===== src/rtl/lockin_demodulator.sv =====
// Lock-in demodulator: accumulates ADC samples over the on/off phases of a switching PWM and
// emits the averaged (on - off) difference per frame. Define LOCKIN_ROUND_EN for round-half-up.
module lockin_demodulator #(
  parameter int DATA_W       = 12,
  parameter int SAMPLES_LOG2 = 2,
  parameter int PERIODS_LOG2 = 1,
  parameter int SETTLE       = 1
) (
  input  logic              clk,
  input  logic              rst_n,
  input  logic              enable,
  input  logic              switch_pwm,
  input  logic              sample_valid,
  input  logic [DATA_W-1:0] sample_data,
  output logic              demod_valid,
  output logic [DATA_W:0]   demod_out,
  output logic              short_err,
  output logic              busy
);

  localparam int SHIFT = SAMPLES_LOG2 + PERIODS_LOG2;
  localparam int ACC_W = DATA_W + SHIFT;
  localparam int CNT_W = SAMPLES_LOG2 + 1;
  localparam int PC_W  = (PERIODS_LOG2 > 0) ? PERIODS_LOG2 : 1;

  localparam logic [CNT_W-1:0] N_SAMPLES   = CNT_W'(2 ** SAMPLES_LOG2);
  localparam logic [PC_W-1:0]  LAST_PERIOD = PC_W'(2 ** PERIODS_LOG2 - 1);
  localparam logic [3:0]       SETTLE_C    = 4'(SETTLE);
`ifdef LOCKIN_ROUND_EN
  localparam logic signed [ACC_W:0] ROUND_C = (ACC_W + 1)'(2 ** (SHIFT - 1));
`endif

  typedef enum logic [1:0] {IDLE, SYNC, ACCUM} state_t;

  state_t state_q, state_d;

  logic sw_meta, sw_s, sw_q;
  logic rise, fall, sw_edge;

  logic [3:0]       blank_cnt, blank_base;
  logic [CNT_W-1:0] samp_cnt, cnt_base;
  logic [PC_W-1:0]  period_cnt;
  logic [ACC_W-1:0] on_sum, off_sum, on_base, off_base;
  logic             frame_bad;
  logic             enable_q;

  logic take_blank, take_sample, phase_short, frame_end, frame_good;
  logic signed [ACC_W:0] diff, diff_adj;
  logic [DATA_W:0]       demod_next;

  always_comb begin
    // NOTE: every combinational output gets a default first so no path can infer a latch.
    state_d = state_q;
    unique case (state_q)
      IDLE:    if (enable) state_d = SYNC;
      SYNC:    if (!enable) state_d = IDLE;
               else if (rise) state_d = ACCUM;
      ACCUM:   if (!enable) state_d = IDLE;
      default: state_d = IDLE;
    endcase
  end

  always_ff @(posedge clk or negedge rst_n) begin
    // NOTE: sequential state uses non-blocking assignments so all flops update together.
    if (!rst_n) state_q <= IDLE;
    else        state_q <= state_d;
  end

  assign busy = (state_q == SYNC) || (state_q == ACCUM);

  // An edge restarts the phase counters before the same-cycle sample is judged.
  always_comb begin
    rise        = sw_s & ~sw_q;
    fall        = ~sw_s & sw_q;
    sw_edge     = rise | fall;
    blank_base  = sw_edge ? '0 : blank_cnt;
    cnt_base    = sw_edge ? '0 : samp_cnt;
    take_blank  = sample_valid && (blank_base < SETTLE_C);
    take_sample = sample_valid && !take_blank && (cnt_base < N_SAMPLES);
    phase_short = samp_cnt < N_SAMPLES;
    frame_end   = rise && (period_cnt == LAST_PERIOD);
    frame_good  = !frame_bad && !phase_short;
    on_base     = frame_end ? '0 : on_sum;
    off_base    = frame_end ? '0 : off_sum;
    diff        = $signed({1'b0, on_sum}) - $signed({1'b0, off_sum});
`ifdef LOCKIN_ROUND_EN
    diff_adj    = diff + ROUND_C;
`else
    diff_adj    = diff;
`endif
    demod_next  = (DATA_W + 1)'(diff_adj >>> SHIFT);
  end

  always_ff @(posedge clk or negedge rst_n) begin
    if (!rst_n) begin
      sw_meta     <= 1'b0;
      sw_s        <= 1'b0;
      sw_q        <= 1'b0;
      enable_q    <= 1'b0;
      blank_cnt   <= '0;
      samp_cnt    <= '0;
      period_cnt  <= '0;
      on_sum      <= '0;
      off_sum     <= '0;
      frame_bad   <= 1'b0;
      demod_valid <= 1'b0;
      demod_out   <= '0;
      short_err   <= 1'b0;
    end else begin
      sw_meta     <= switch_pwm;
      sw_s        <= sw_meta;
      sw_q        <= sw_s;
      enable_q    <= enable;
      demod_valid <= 1'b0;
      if (enable && !enable_q) short_err <= 1'b0;

      if (state_q == ACCUM && enable) begin
        blank_cnt <= take_blank ? blank_base + 4'd1 : blank_base;
        samp_cnt  <= take_sample ? cnt_base + CNT_W'(1) : cnt_base;
        on_sum    <= (take_sample && sw_s)  ? on_base + ACC_W'(sample_data)  : on_base;
        off_sum   <= (take_sample && !sw_s) ? off_base + ACC_W'(sample_data) : off_base;
        if (sw_edge && phase_short) short_err <= 1'b1;
        if (rise) period_cnt <= frame_end ? '0 : period_cnt + PC_W'(1);
        if (frame_end) begin
          frame_bad <= 1'b0;
          if (frame_good) begin
            demod_out   <= demod_next;
            demod_valid <= 1'b1;
          end
        end else if (sw_edge && phase_short) begin
          frame_bad <= 1'b1;
        end
      end else if (state_q == SYNC && enable && rise) begin
        // First on phase starts here; its edge-coincident sample is the first post-edge sample.
        blank_cnt  <= take_blank ? 4'd1 : 4'd0;
        samp_cnt   <= take_sample ? CNT_W'(1) : '0;
        on_sum     <= take_sample ? ACC_W'(sample_data) : '0;
        off_sum    <= '0;
        period_cnt <= '0;
        frame_bad  <= 1'b0;
      end else begin
        blank_cnt  <= '0;
        samp_cnt   <= '0;
        period_cnt <= '0;
        on_sum     <= '0;
        off_sum    <= '0;
        frame_bad  <= 1'b0;
      end
    end
  end

endmodule


===== config.mk =====
export PLATFORM = asap7
export DESIGN_NAME = lockin_demodulator
export DESIGN_NICKNAME = d
export VERILOG_FILES = /design/src/rtl/lockin_demodulator.sv
export SDC_FILE = /design/constraint.sdc
export NUM_CORES = 1
export LEC_CHECK = 0
export BUFFER_PORTS_ARGS = -buffer_cell BUFx2_ASAP7_75t_R
export CAP_MARGIN = 10
export CORE_MARGIN = 1
export CORE_UTILIZATION = 65
export CORNER = TC
export DETAILED_ROUTE_END_ITERATION = 8
export GPL_TIMING_DRIVEN = 0
export PLACE_DENSITY = 0.93
export SYNTH_ARGS = -nofsm -noshare
export SYNTH_HDL_FRONTEND = slang
export SYNTH_SLANG_ARGS = --single-unit

===== constraint.sdc =====
# times in ps, capacitances in fF
create_clock -name clk -period 1050 [get_ports clk]
set_input_delay 52.5 -clock clk [delete_from_list [all_inputs] [get_ports clk]]
set_output_delay 52.5 -clock clk [all_outputs]
set_load 1 [all_outputs]

==> results of run 1 <==
-- metrics by stage --
step	util	hold slack, ps	area [um2]	setup slack, ps
CTS	0.733	4.54	95.1	352
global route	0.733	2.90	95.1	324
floorplan	-	31.3	88.8	427
finish	0.733	5.10	95.1	341
detailed placement	0.719	48.5	93.3	359
global placement	0.719	46.8	93.3	367
-- metal layers --
layer,share of wire,global-route usage,vias to the layer above
M1,-,-,2524
M2,0.32,0.285,3731
M3,0.53,0.283,534
M4,0.12,0.0232,48
M5,0.023,0.0284,0
M6,0,0,0
M7,0,0,-
-- logic make-up after synthesis --
family	Yosys count	share of synthesized area
AOI/OAI and AO/OA	190	0.260
xor gates and xnor gates	50	0.0930
adders and majority gates	31	0.0489
buffers and inverters	131	0.0882
DFF	60	0.264
other	1	0.000507
and+or+nand+nor	234	0.246
-- state kept, by name, summed over array words and instances, names as in the netlist --
register and cells:
off_sum 15, on_sum 15, demod_out 13, blank_cnt 4, samp_cnt 3, state_q 2, demod_valid 1, enable_q 1
frame_bad 1, period_cnt 1, short_err 1, sw_meta 1, sw_q 1, sw_s 1
-- synthesized netlist by cell type (all sizes together) (3+ instances only) --
library cell,n
OA21,39
AO221,3
AO31,3
AND4,12
AND5,3
AND2,48
AO22,11
DFFASRHQN,60
NOR2,37
AOI21,17
AO32,8
OA31,8
OA211,13
AOI211,7
OAI21,13
MAJ,29
XNOR2,43
NAND2,37
AO211,4
BUF,53
OR2,13
INV,78
AOI22,3
OR4,8
OR5,3
AO21,59
AND3,37
XOR2,7
OR3,32
-- worst paths after layout --
kind / from / endpoint / slack (ps)
setup / recovery: sw_q$_DFF_PN0_ / off_sum[12]$_DFF_PN0_ / 341
hold / removal: switch_pwm / sw_meta$_DFF_PN0_ / 5
setup reg to reg: sw_q$_DFF_PN0_ / off_sum[12]$_DFF_PN0_ / 341
hold reg to reg: sw_meta$_DFF_PN0_ / sw_s$_DFF_PN0_ / 51
max in group asynchronous: rst_n / demod_out[7]$_DFFE_PN0P_ / 951
min in group asynchronous: rst_n / off_sum[0]$_DFF_PN0_ / 40
-- area by class of cell --
cell class | count | share of cell area
plain buffers | 53 | 0.0435
clock buffers | 12 | 0.0133
clock inverters | 4 | 0.00414
inverters | 78 | 0.0365
multi-input cells | 505 | 0.587
flip-flops and latches | 60 | 0.239
well taps | 84 | 0.0257
tie cells | 60 | 0.0276
repair buffers | 30 | 0.0230
-- report_power, final --
group	switching [mW]	internal (mW)
clock network	0.0282	0.0233
registers	0.000397	0.0417
logic	0.0110	0.00583
-- repair_timing --
item | 4_1_cts | 5_1_grt
endpoints found under the hold margin | 2 | 0
gates resized for setup | 0 | 0
hold buffers | 2 | 0
==> impl_metrics.csv, run 1 <==
group,metric,value,unit
timing,fmax,1410,MHz
finish,drive_gt1_frac,0.384,
clocking,cts_buffers,9,
yosys,ys_seq_area_frac,0.264,
finish,diodes,0,
finish,syn_to_final_growth,10.3,%
finish,final_common_cell,"BUFx2",
routing,ant_nets,0,
worst_hold_path,holdPathStages,2,
critical_path,critPathBufInv,7,
critical_path,critical_path_peak_fanout,10,
finish,mostFrequentLayoutCells,"78 x BUFx2, 77 x INVx1, 60 x DFFASRHQNx1, 60 x TIEHIx1, 59 x AO21x1",
clocking,post_cts.repair.setup_buffers,0,
yosys,synthCells,697,
routing,finalWirelength,1880,um
global_routing,overflow,0,
routing,drc,0,
floorplanning,die_x,13.5,um
critical_path,crit_family,"buffers and inverters",
floorplanning,core,130,um2
routing,routed-wl-m4,225,um
yosys,synthArstFlopShare,1.00,
finish,multi_input_area,55.9,um2
run_status,outcome,"complete, no violations",
critical_path,crit_required,1096,ps
routing,vias,6837,
yosys,syn_area,86.3,um2
power,power.density,1160,mW/mm2
floorplanning,ios,33,
routing,via_per_inst,7.72,
finish,fill_cells,615,
routing,detail_route.iter0.violations,234,
yosys,synth_ff_type,"DFFASRHQNx1",
timing,tightest_slew,273,ps
worst_hold_path,worst_hold_path_type,"input port to flip-flop",
yosys,synth_top_area_frac,0.264,
timing,finalHoldViolCount,0,
critical_path,crit_path_end_kind,"flip-flop",
clocking,clk_latency,64,ps
routing,drtPass1Iterations,4,
critical_path,critical_path_depth,19,
routing,wl_m3,1000,um
critical_path,cpMostUsedCell,"BUFx2",
clocking,root_buffer,"BUFx4",
finish,regArea,22.7,um2
critical_path,cpPeakStageDelay,61,ps
clocking,clk_pin_slew,23,ps
clocking,tritoncts,"built",
floorplanning,die_y,13.5,um
critical_path,path_cells,"BUFx6f > INVx5 > OR3x1 > BUFx2 > BUFx3 > BUFx2 > BUFx2 > BUFx2 > AND2x2 > FAx1 > OR2x2 > AO21x1 > AO21x1 > AND2x2 > AOI21x1 > OAI21x1 > AO211x2 > AND5x1 > OR4x1",
clocking,clock_sinks,60,
yosys,netlist_top_cells_area,"DFFASRHQNx1 26%, XNOR2x2 8.0%, AO21x1 6.0%",
floorplanning,num_rows,42,
critical_path,crit_type,"flip-flop to flip-flop",
yosys,synth_top_area_cell,"DFFASRHQNx1",
place,dpl.cell_count,868,
power,leakage,88.5,nW
critical_path,critPathSlowestCell,"DFFASRHQNx1",
timing,rsz0062_at_grt,"no",
timing,fin_skew,4.57,ps
timing,maxSlewViolCount,0,
critical_path,critical_path_arrival,754,ps
routing,drt-wirelength-per-cell,2.12,um
global_routing,grt_max_degree,61,
yosys,ys_warn_count,1,
finish,nNetsFinal,816,
routing,wl_m2,607,um
yosys,synth_area_per_cell,0.124,um2
yosys,synth_cell_types,38,
power,power.total,0.110,mW
place,portBuffers,28,
clocking,htreeDepth,3,
floorplanning,start_util,0.664,
clocking,clock_path_buffers,2,
timing,finalSetupTns,0,ps
power,vdd_ir_drop_max,0.669,mV
place,hpwl,1420,um
global_routing,grt_usage,0.128,
yosys,ys_ff_latch,60,
critical_path,rr_worst_depth,19,
global_routing,grt_pass1_wl,2990,um
timing,relSlewSlack,0.146,
job,drv_cap,0,
finish,layout.cells.non_filler,886,
global_routing,grt_pass1_vias,6178,
critical_path,start_kind,"flip-flop",
place,gp_congestion,0.582,
timing,period_share,0.675,
timing,period_needed,709,ps
timing,finalSetupViolCount,0,
floorplanning,die_area,183,um2
Power figures use the tool's default switching activity.
==> run 2, diff against run 1 <==
--- a/config.mk
+++ b/config.mk
@@ -5,14 +5,15 @@
 export SDC_FILE = /design/constraint.sdc
 export NUM_CORES = 1
 export LEC_CHECK = 0
+export ABC_AREA = 1
 export BUFFER_PORTS_ARGS = -buffer_cell BUFx2_ASAP7_75t_R
 export CAP_MARGIN = 10
 export CORE_MARGIN = 1
-export CORE_UTILIZATION = 65
+export CORE_UTILIZATION = 62
 export CORNER = TC
 export DETAILED_ROUTE_END_ITERATION = 8
 export GPL_TIMING_DRIVEN = 0
-export PLACE_DENSITY = 0.93
+export PLACE_DENSITY = 0.9
 export SYNTH_ARGS = -nofsm -noshare
 export SYNTH_HDL_FRONTEND = slang
 export SYNTH_SLANG_ARGS = --single-unit
==> constraint.sdc (replaced) <==
# times in ps, capacitances in fF
create_clock -name clk -period 697 [get_ports clk]
set_input_delay 34.85 -clock clk [delete_from_list [all_inputs] [get_ports clk]]
set_output_delay 34.85 -clock clk [all_outputs]
set_load 1 [all_outputs]
==> run 2 against run 1 <==
Via count fell by 18%. Utilization decreased by 2.0 points. Worst hold slack better by 0.88 ps. Worst setup slack got worse by 74 ps. Global-route usage fell by 2.0 points. Power up 65%. Routed wire length fell by 21%. Final cell count decreased by 4.7%. Clock skew shrank 0.15 ps. Non-clock buffer count decreased by 33. Sequential cell count unchanged. Largest cell class unchanged.
==> impl_metrics.csv, run 2 <==
group,metric,value,unit
routing,wl_m2,527,um
floorplanning,ios,33,
critical_path,critical_path_peak_fanout,10,
floorplanning,die_area,178,um2
routing,drtPass1Iterations,3,
yosys,synthCells,652,
yosys,synthAdderAreaFrac,0.0101,
clocking,clock_path_buffers,2,
power,pwr-share-clk,0.457,
routing,via_per_inst,6.65,
global_routing,grt_pass1_wl,2500,um
global_routing,grt.busiest_layer,"M2",
global_routing,grt_max_degree,61,
yosys,netlist_top_cells_area,"DFFASRHQNx1 29%, AOI21x1 9.5%, NOR2x1 9.3%",
floorplanning,core,125,um2
global_routing,grt_pass1_vias,5323,
critical_path,rr_worst_depth,14,
timing,period_share,0.617,
routing,drc,0,
yosys,yosys.area_share.simple,0.272,
power,vdd_ir_drop_max,1.66,mV
yosys,synth_top_area_frac,0.285,
global_routing,m2_usage,0.242,
worst_hold_path,worst_hold_path_type,"input port to flip-flop",
power,leakage,74.8,nW
finish,drive_gt1_frac,0.247,
finish,nNetsFinal,777,
worst_hold_path,min_to,"sw_meta$_DFF_PN0_",
routing,ant_nets,0,
timing,fin_skew,4.43,ps
place,hpwl,1210,um
timing,period_needed,430,ps
power,intPower,0.123,mW
routing,routed-wl-m4,153,um
finish,fin_area,89.1,um2
critical_path,crit_path_end_kind,"flip-flop",
job,drv_cap,0,
power,combPwrFrac,0.194,
yosys,synth-compound-area-share,0.243,
timing,tightest_slew,276,ps
timing,finalSetupTns,0,ps
clocking,htreeDepth,3,
yosys,synth_cell_types,38,
power,power.switching,0.0590,mW
global_routing,grt_usage,0.109,
worst_hold_path,hold_start,"switch_pwm",
timing,finalHoldViolCount,0,
floorplanning,start_util,0.638,
yosys,synthArstFlopShare,1.00,
critical_path,reg2reg_slack,267,ps
yosys,synth_area_per_cell,0.122,um2
critical_path,path_cells,"INVx3 > NOR2x2 > NAND2x2 > BUFx6f > NAND2x1 > INVx1 > FAx1 > INVx1 > NAND3x1 > AOI21x1 > NAND3x1 > AOI21x1 > AND2x2 > NOR2x2",
timing,hold_ws,5.99,ps
yosys,ys_warn_count,1,
critical_path,cpPeakStageDelay,84,ps
yosys,synth_most_common_cell,"INVx1",
power,power.density,2040,mW/mm2
power,netSwitchingFraction,0.325,
clocking,tritoncts,"built",
timing,relSlewSlack,0.137,
yosys,synth_comb_area_leader,"simple AND/OR/NAND/NOR gates",
routing,wl_m3,782,um
floorplanning,num_rows,41,
power,power.total,0.182,mW
routing,finalWirelength,1490,um
power,power_frac_seq,0.349,
place,portBuffers,32,
yosys,syn_area,79.7,um2
run_status,outcome,"complete, no violations",
finish,syn_to_final_growth,11.8,%
global_routing,grt_use_m4,0.0253,
global_routing,use_m3,0.235,
critical_path,crit_type,"flip-flop to flip-flop",
floorplanning,die_x,13.3,um
clocking,clock_sinks,60,
global_routing,overflow,0,
routing,drt-wirelength-per-cell,1.77,um
critical_path,crit_required,742,ps
finish,reg_top3,"off_sum: 15 flops, on_sum: 15 flops, demod_out: 13 flops",
clocking,clk_pin_slew,20,ps
routing,detail_route.iter0.violations,63,
yosys,synth_xor_area_frac,0.101,
timing,fmax,2330,MHz
finish,mostFrequentLayoutCells,"117 x INVx1, 85 x NOR2x1, 65 x AOI21x1",
critical_path,critPathSlowestCell,"DFFASRHQNx1",
yosys,synth_top_area_cell,"DFFASRHQNx1",
yosys,ys_ff_latch,60,
routing,vias,5615,
clocking,cts_buffers,9,
finish,diodes,0,
timing,rsz0062_at_grt,"no",
place,post_dp_cell_area,87.0,um2
critical_path,timing.rr.end,"off_sum[12]$_DFF_PN0_",
timing,finalSetupViolCount,0,
floorplanning,die_y,13.3,um
yosys,ys_seq_area_frac,0.285,
critical_path,critical_path_arrival,475,ps
timing,maxSlewViolCount,0,
clocking,root_buffer,"BUFx4",
finish,final_common_cell,"INVx1",
clocking,clk_latency,62,ps
yosys,synth_common_cells,"117 x INVx1, 85 x NOR2x1, 65 x AOI21x1, 60 x DFFASRHQNx1, 60 x NAND2x1",
critical_path,start_kind,"flip-flop",
worst_hold_path,holdPathStages,3,
place,gp_congestion,0.640,
clocking,post_cts_resized,0,
finish,fill_cells,625,
yosys,synth_ff_type,"DFFASRHQNx1",
critical_path,r2r-start,"sw_q$_DFF_PN0_",
## run 2: cell types whose count changed in the layout (fill, tap and decap cells not counted), sizes merged, moves of 11 or more
cell,previous run,this run
NOR2,37,103
AOI21,17,65
INV,82,123
NAND2,37,68
OA21,39,8
XNOR2,43,12
XOR2,7,38
AND2,48,18
BUF,95,65
OR3,32,4
MAJ,29,3
OAI21,13,39
AND3,37,13
AND4,12,1
## run 2: timing repair
action                                  4_1_cts  5_1_grt
endpoints found under the setup margin        0        0
hold buffers                                  4        0
setup buffers                                 0        0
hold endpoints to repair                      2        0
## run 2: metrics by stage
step	setup WS [ps]	util	cells
final	267	0.713	844
after global routing	248	0.713	844
after CTS	271	0.713	844
after detailed placement	275	0.696	825
after global placement	277	0.696	825
after floorplan	308	-	711
## run 2: how the worst max path moves through the flow
stage | endpoint | slack (ps) | depth (start not counted) | startpoint
floorplan | off_sum[10]$_DFF_PN0_ | 308 | 14 | sw_q$_DFF_PN0_
global placement | off_sum[10]$_DFF_PN0_ | 277 | 14 | sw_q$_DFF_PN0_
detailed placement | off_sum[10]$_DFF_PN0_ | 275 | 14 | sw_q$_DFF_PN0_
CTS | off_sum[12]$_DFF_PN0_ | 271 | 14 | sw_q$_DFF_PN0_
global route | off_sum[14]$_DFF_PN0_ | 248 | 14 | sw_q$_DFF_PN0_
finish | off_sum[12]$_DFF_PN0_ | 267 | 14 | sw_q$_DFF_PN0_
## run 2: logic make-up after synthesis
logic type / after synthesis
buffers and inverters: 137
xor gates and xnor gates: 50
other: 1
AOI/OAI and AO/OA: 179
DFF: 60
and+or+nand+nor: 220
adders and majority gates: 5
## run 2: worst max-delay path, delay by kind of cell (launching register included)
| family | cells | cell delay, ps |
|---|---|---|
| AO/OA/AOI/OAI | 2 | 43 |
| adder cells (fa/ha/maj) | 1 | 26 |
| buffers and inverters | 4 | 88 |
| flip-flops | 1 | 84 |
| AND/OR/NAND/NOR | 7 | 166 |
## run 2: layout make-up
cell class | count | area (um2) | share of cell area
Tap cell | 82 | 2.39 | 0.0268
Multi-Input combinational cell | 454 | 49.9 | 0.560
Timing Repair Buffer | 36 | 2.62 | 0.0295
Clock buffer | 15 | 1.82 | 0.0205
Tie cell | 60 | 2.62 | 0.0295
Buffer | 14 | 1.52 | 0.0170
Sequential cell | 60 | 22.7 | 0.255
Inverter | 123 | 5.50 | 0.0617
## run 2: power groups by stage
stage          registers (mW)  clock network (mW)  logic [mW]
6_report               0.0635              0.0831      0.0352
5_1_grt                0.0635              0.0871      0.0368
3_3_place_gp           0.0653                   0      0.0338
2_1_floorplan          0.0653                   0      0.0275
4_1_cts                0.0635              0.0834      0.0349
3_5_place_dp           0.0654                   0      0.0344
## run 2: routing by layer
| metal | part of all wire | vias to the layer above |
|---|---|---|
| M3 | 0.52 | 326 |
| M7 | 0 | - |
| M4 | 0.10 | 29 |
| M2 | 0.35 | 3067 |
| M6 | 0 | 0 |
| M1 | - | 2193 |
| M5 | 0.020 | 0 |
==> run 3, diff against run 2 <==
--- a/config.mk
+++ b/config.mk
@@ -9,11 +9,11 @@
 export BUFFER_PORTS_ARGS = -buffer_cell BUFx2_ASAP7_75t_R
 export CAP_MARGIN = 10
 export CORE_MARGIN = 1
-export CORE_UTILIZATION = 62
+export CORE_UTILIZATION = 56
 export CORNER = TC
 export DETAILED_ROUTE_END_ITERATION = 8
 export GPL_TIMING_DRIVEN = 0
-export PLACE_DENSITY = 0.9
+export PLACE_DENSITY = 0.86
 export SYNTH_ARGS = -nofsm -noshare
 export SYNTH_HDL_FRONTEND = slang
 export SYNTH_SLANG_ARGS = --single-unit
==> constraint.sdc (replaced) <==
# times in ps, capacitances in fF
create_clock -name clk -period 360 [get_ports clk]
set_input_delay 18 -clock clk [delete_from_list [all_inputs] [get_ports clk]]
set_output_delay 18 -clock clk [all_outputs]
set_load 1 [all_outputs]
==> run 3 against run 2 <==
The run now ends with setup timing unresolved. Maximum frequency is 13% higher. Combinational power up 130%. Clock power up 70%. Worst setup slack got worse by 290 ps. Sequential share of layout area decreased by 1.8 points. Die area increased by 9.1%. Clock-buffer cell count is 6 lower. Non-clock buffer count is 55 higher. Via count up 5.7%. Worst hold slack worse by 2.3 ps. Cell area is 7.5% higher. First-iteration DRC count grew 56%. Largest cell class unchanged.
==> impl_metrics.csv, run 3 (same netlist as run 2, synthesis figures left out) <==
group,metric,value,unit
run_status,outcome,"complete, but fails checks",
run_status,violations,"setup timing",
finish,regArea,22.7,um2
floorplanning,die_area,194,um2
critical_path,start_kind,"flip-flop",
clocking,cts_buffers,9,
worst_hold_path,min_to,"off_sum[1]$_DFF_PN0_",
worst_hold_path,hold_start,"sample_data[1]",
timing,finalWorstSetupSlack,-19.8,ps
critical_path,critical_path_arrival,426,ps
critical_path,cpPeakStageDelay,74,ps
floorplanning,num_rows,43,
timing,rsz0062_at_grt,"yes",
critical_path,crit_type,"flip-flop to flip-flop",
critical_path,rr_worst_depth,15,
critical_path,r2r-start,"sw_q$_DFF_PN0_",
timing,period_needed,380,ps
clocking,clk_latency,64,ps
place,hpwl,1190,um
routing,vias,5934,
critical_path,critPathSlowestCell,"DFFASRHQNx1",
floorplanning,core,138,um2
place,post_dp_cell_area,87.4,um2
timing,fmax,2630,MHz
place,gp_congestion,0.586,
finish,final_common_cell,"INVx1",
floorplanning,die_y,13.9,um
worst_hold_path,holdPathStages,4,
power,vdd_ir_drop_max,2.22,mV
timing,fin_skew,4.51,ps
timing,relSlewSlack,0.158,
finish,mostFrequentLayoutCells,"107 x INVx1, 79 x NOR2x1, 65 x AOI21x1",
routing,finalWirelength,1630,um
timing,tightest_slew,269,ps
timing,maxSlewViolCount,0,
power,power.density,3600,mW/mm2
clocking,clk_pin_slew,24,ps
timing,finalHoldViolCount,0,
critical_path,reg2reg_slack,-20,ps
critical_path,timing.rr.end,"off_sum[14]$_DFF_PN0_",
global_routing,overflow,0,
routing,via_per_inst,6.56,
floorplanning,start_util,0.578,
finish,drive_gt1_frac,0.336,
routing,drtPass1Iterations,4,
timing,period_share,1.05,
routing,drt-wirelength-per-cell,1.80,um
global_routing,grt_usage,0.101,
finish,diodes,0,
worst_hold_path,worst_hold_path_type,"input port to flip-flop",
critical_path,critical_path_peak_fanout,4,
routing,ant_nets,0,
global_routing,grt_max_degree,61,
finish,fin_area,95.8,um2
clocking,root_buffer,"BUFx4",
routing,drc,0,
job,drv_cap,0,
finish,multi_input_area,51.4,um2
clocking,tritoncts,"built",
clocking,clock_sinks,60,
finish,nNetsFinal,832,
finish,reg_top3,"off_sum: 15 flops, on_sum: 15 flops, demod_out: 13 flops",
place,portBuffers,32,
critical_path,crit_family,"simple AND/OR/NAND/NOR gates",
critical_path,path_cells,"INVx3 > NOR2x2 > NAND2x2 > BUFx6f > NAND2x2 > NOR2x1 > INVx1 > NAND2x1 > INVx1 > NAND2x1 > NOR2x1 > NAND3x1 > AOI21x1 > AND2x2 > NOR2x2",
timing,finalSetupViolCount,11,
global_routing,grt_pass1_vias,5406,
floorplanning,ios,33,
global_routing,grt_pass1_wl,2530,um
critical_path,crit_path_end_kind,"flip-flop",
finish,fill_cells,629,
floorplanning,die_x,13.9,um
critical_path,crit_required,406,ps
routing,detail_route.iter0.violations,98,
timing,finalSetupTns,-94.0,ps
clocking,htreeDepth,3,
critical_path,critPathBufInv,4,
finish,syn_to_final_growth,20.2,%
power,leakage,86.3,nW
timing,hold_ws,3.64,ps
clocking,clock_path_buffers,2,
run 3: per-stage QoR:
step,setup WS [ps],util,power [mW],cells
global route,-27.7,0.695,0.354,904
finish,-19.8,0.695,0.345,904
detailed placement,-57.0,0.634,0.194,829
CTS,-6.43,0.667,0.334,871
global placement,-49.2,0.634,0.192,829
floorplan,-22.8,-,0.180,711
run 3: worst max path at each step:
stage	from	endpoint	slack (ps)	depth (start not counted)
after floorplan	sw_q$_DFF_PN0_	off_sum[10]$_DFF_PN0_	-23	14
after global placement	sw_q$_DFF_PN0_	off_sum[10]$_DFF_PN0_	-49	14
after detailed placement	sw_q$_DFF_PN0_	off_sum[10]$_DFF_PN0_	-57	14
after CTS	sw_q$_DFF_PN0_	off_sum[12]$_DFF_PN0_	-6	13
after global routing	sw_q$_DFF_PN0_	off_sum[12]$_DFF_PN0_	-28	15
final	sw_q$_DFF_PN0_	off_sum[14]$_DFF_PN0_	-20	15
run 3: report_power, final:
group | switching, mW | internal [mW]
clock | 0.0856 | 0.0549
sequential | 0.00142 | 0.121
combinational | 0.0484 | 0.0331
run 3: per-layer routing:
layer  part of all wire  track usage  wire length (um)  up-vias
M2                 0.34        0.230               552     3240
M1                    -            -                 -     2301
M6                    0            0                 0        0
M4                 0.10       0.0203               163       35
M3                 0.53        0.218               867      358
M7                    0            0                 0        -
M5                0.027       0.0216                44        0
run 3: what timing repair did:
item / CTS / global route
endpoints found under the hold margin: 5 / 1
gates cloned: 0 / 1
resized for setup: 18 / 24
setup buffers: 20 / 31
setup endpoints to repair: 32 / 35
hold buffers: 6 / 1
pin swaps: 19 / 26
run 3: layout make-up:
cell class / instances / area share
Sequential cell: 60 / 0.237
Clock buffer: 9 / 0.00959
Multi-Input combinational cell: 454 / 0.536
Clock inverter: 7 / 0.00654
Buffer: 14 / 0.0178
Inverter: 123 / 0.0598
Timing Repair Buffer: 91 / 0.0793
Tie cell: 60 / 0.0274
Tap cell: 86 / 0.0262
run 3: worst min-delay path, cell delays in order:
cell and delay [ps]:
BUFx2 19, FAx1 18, AO21x1 21, AOI21x1 9
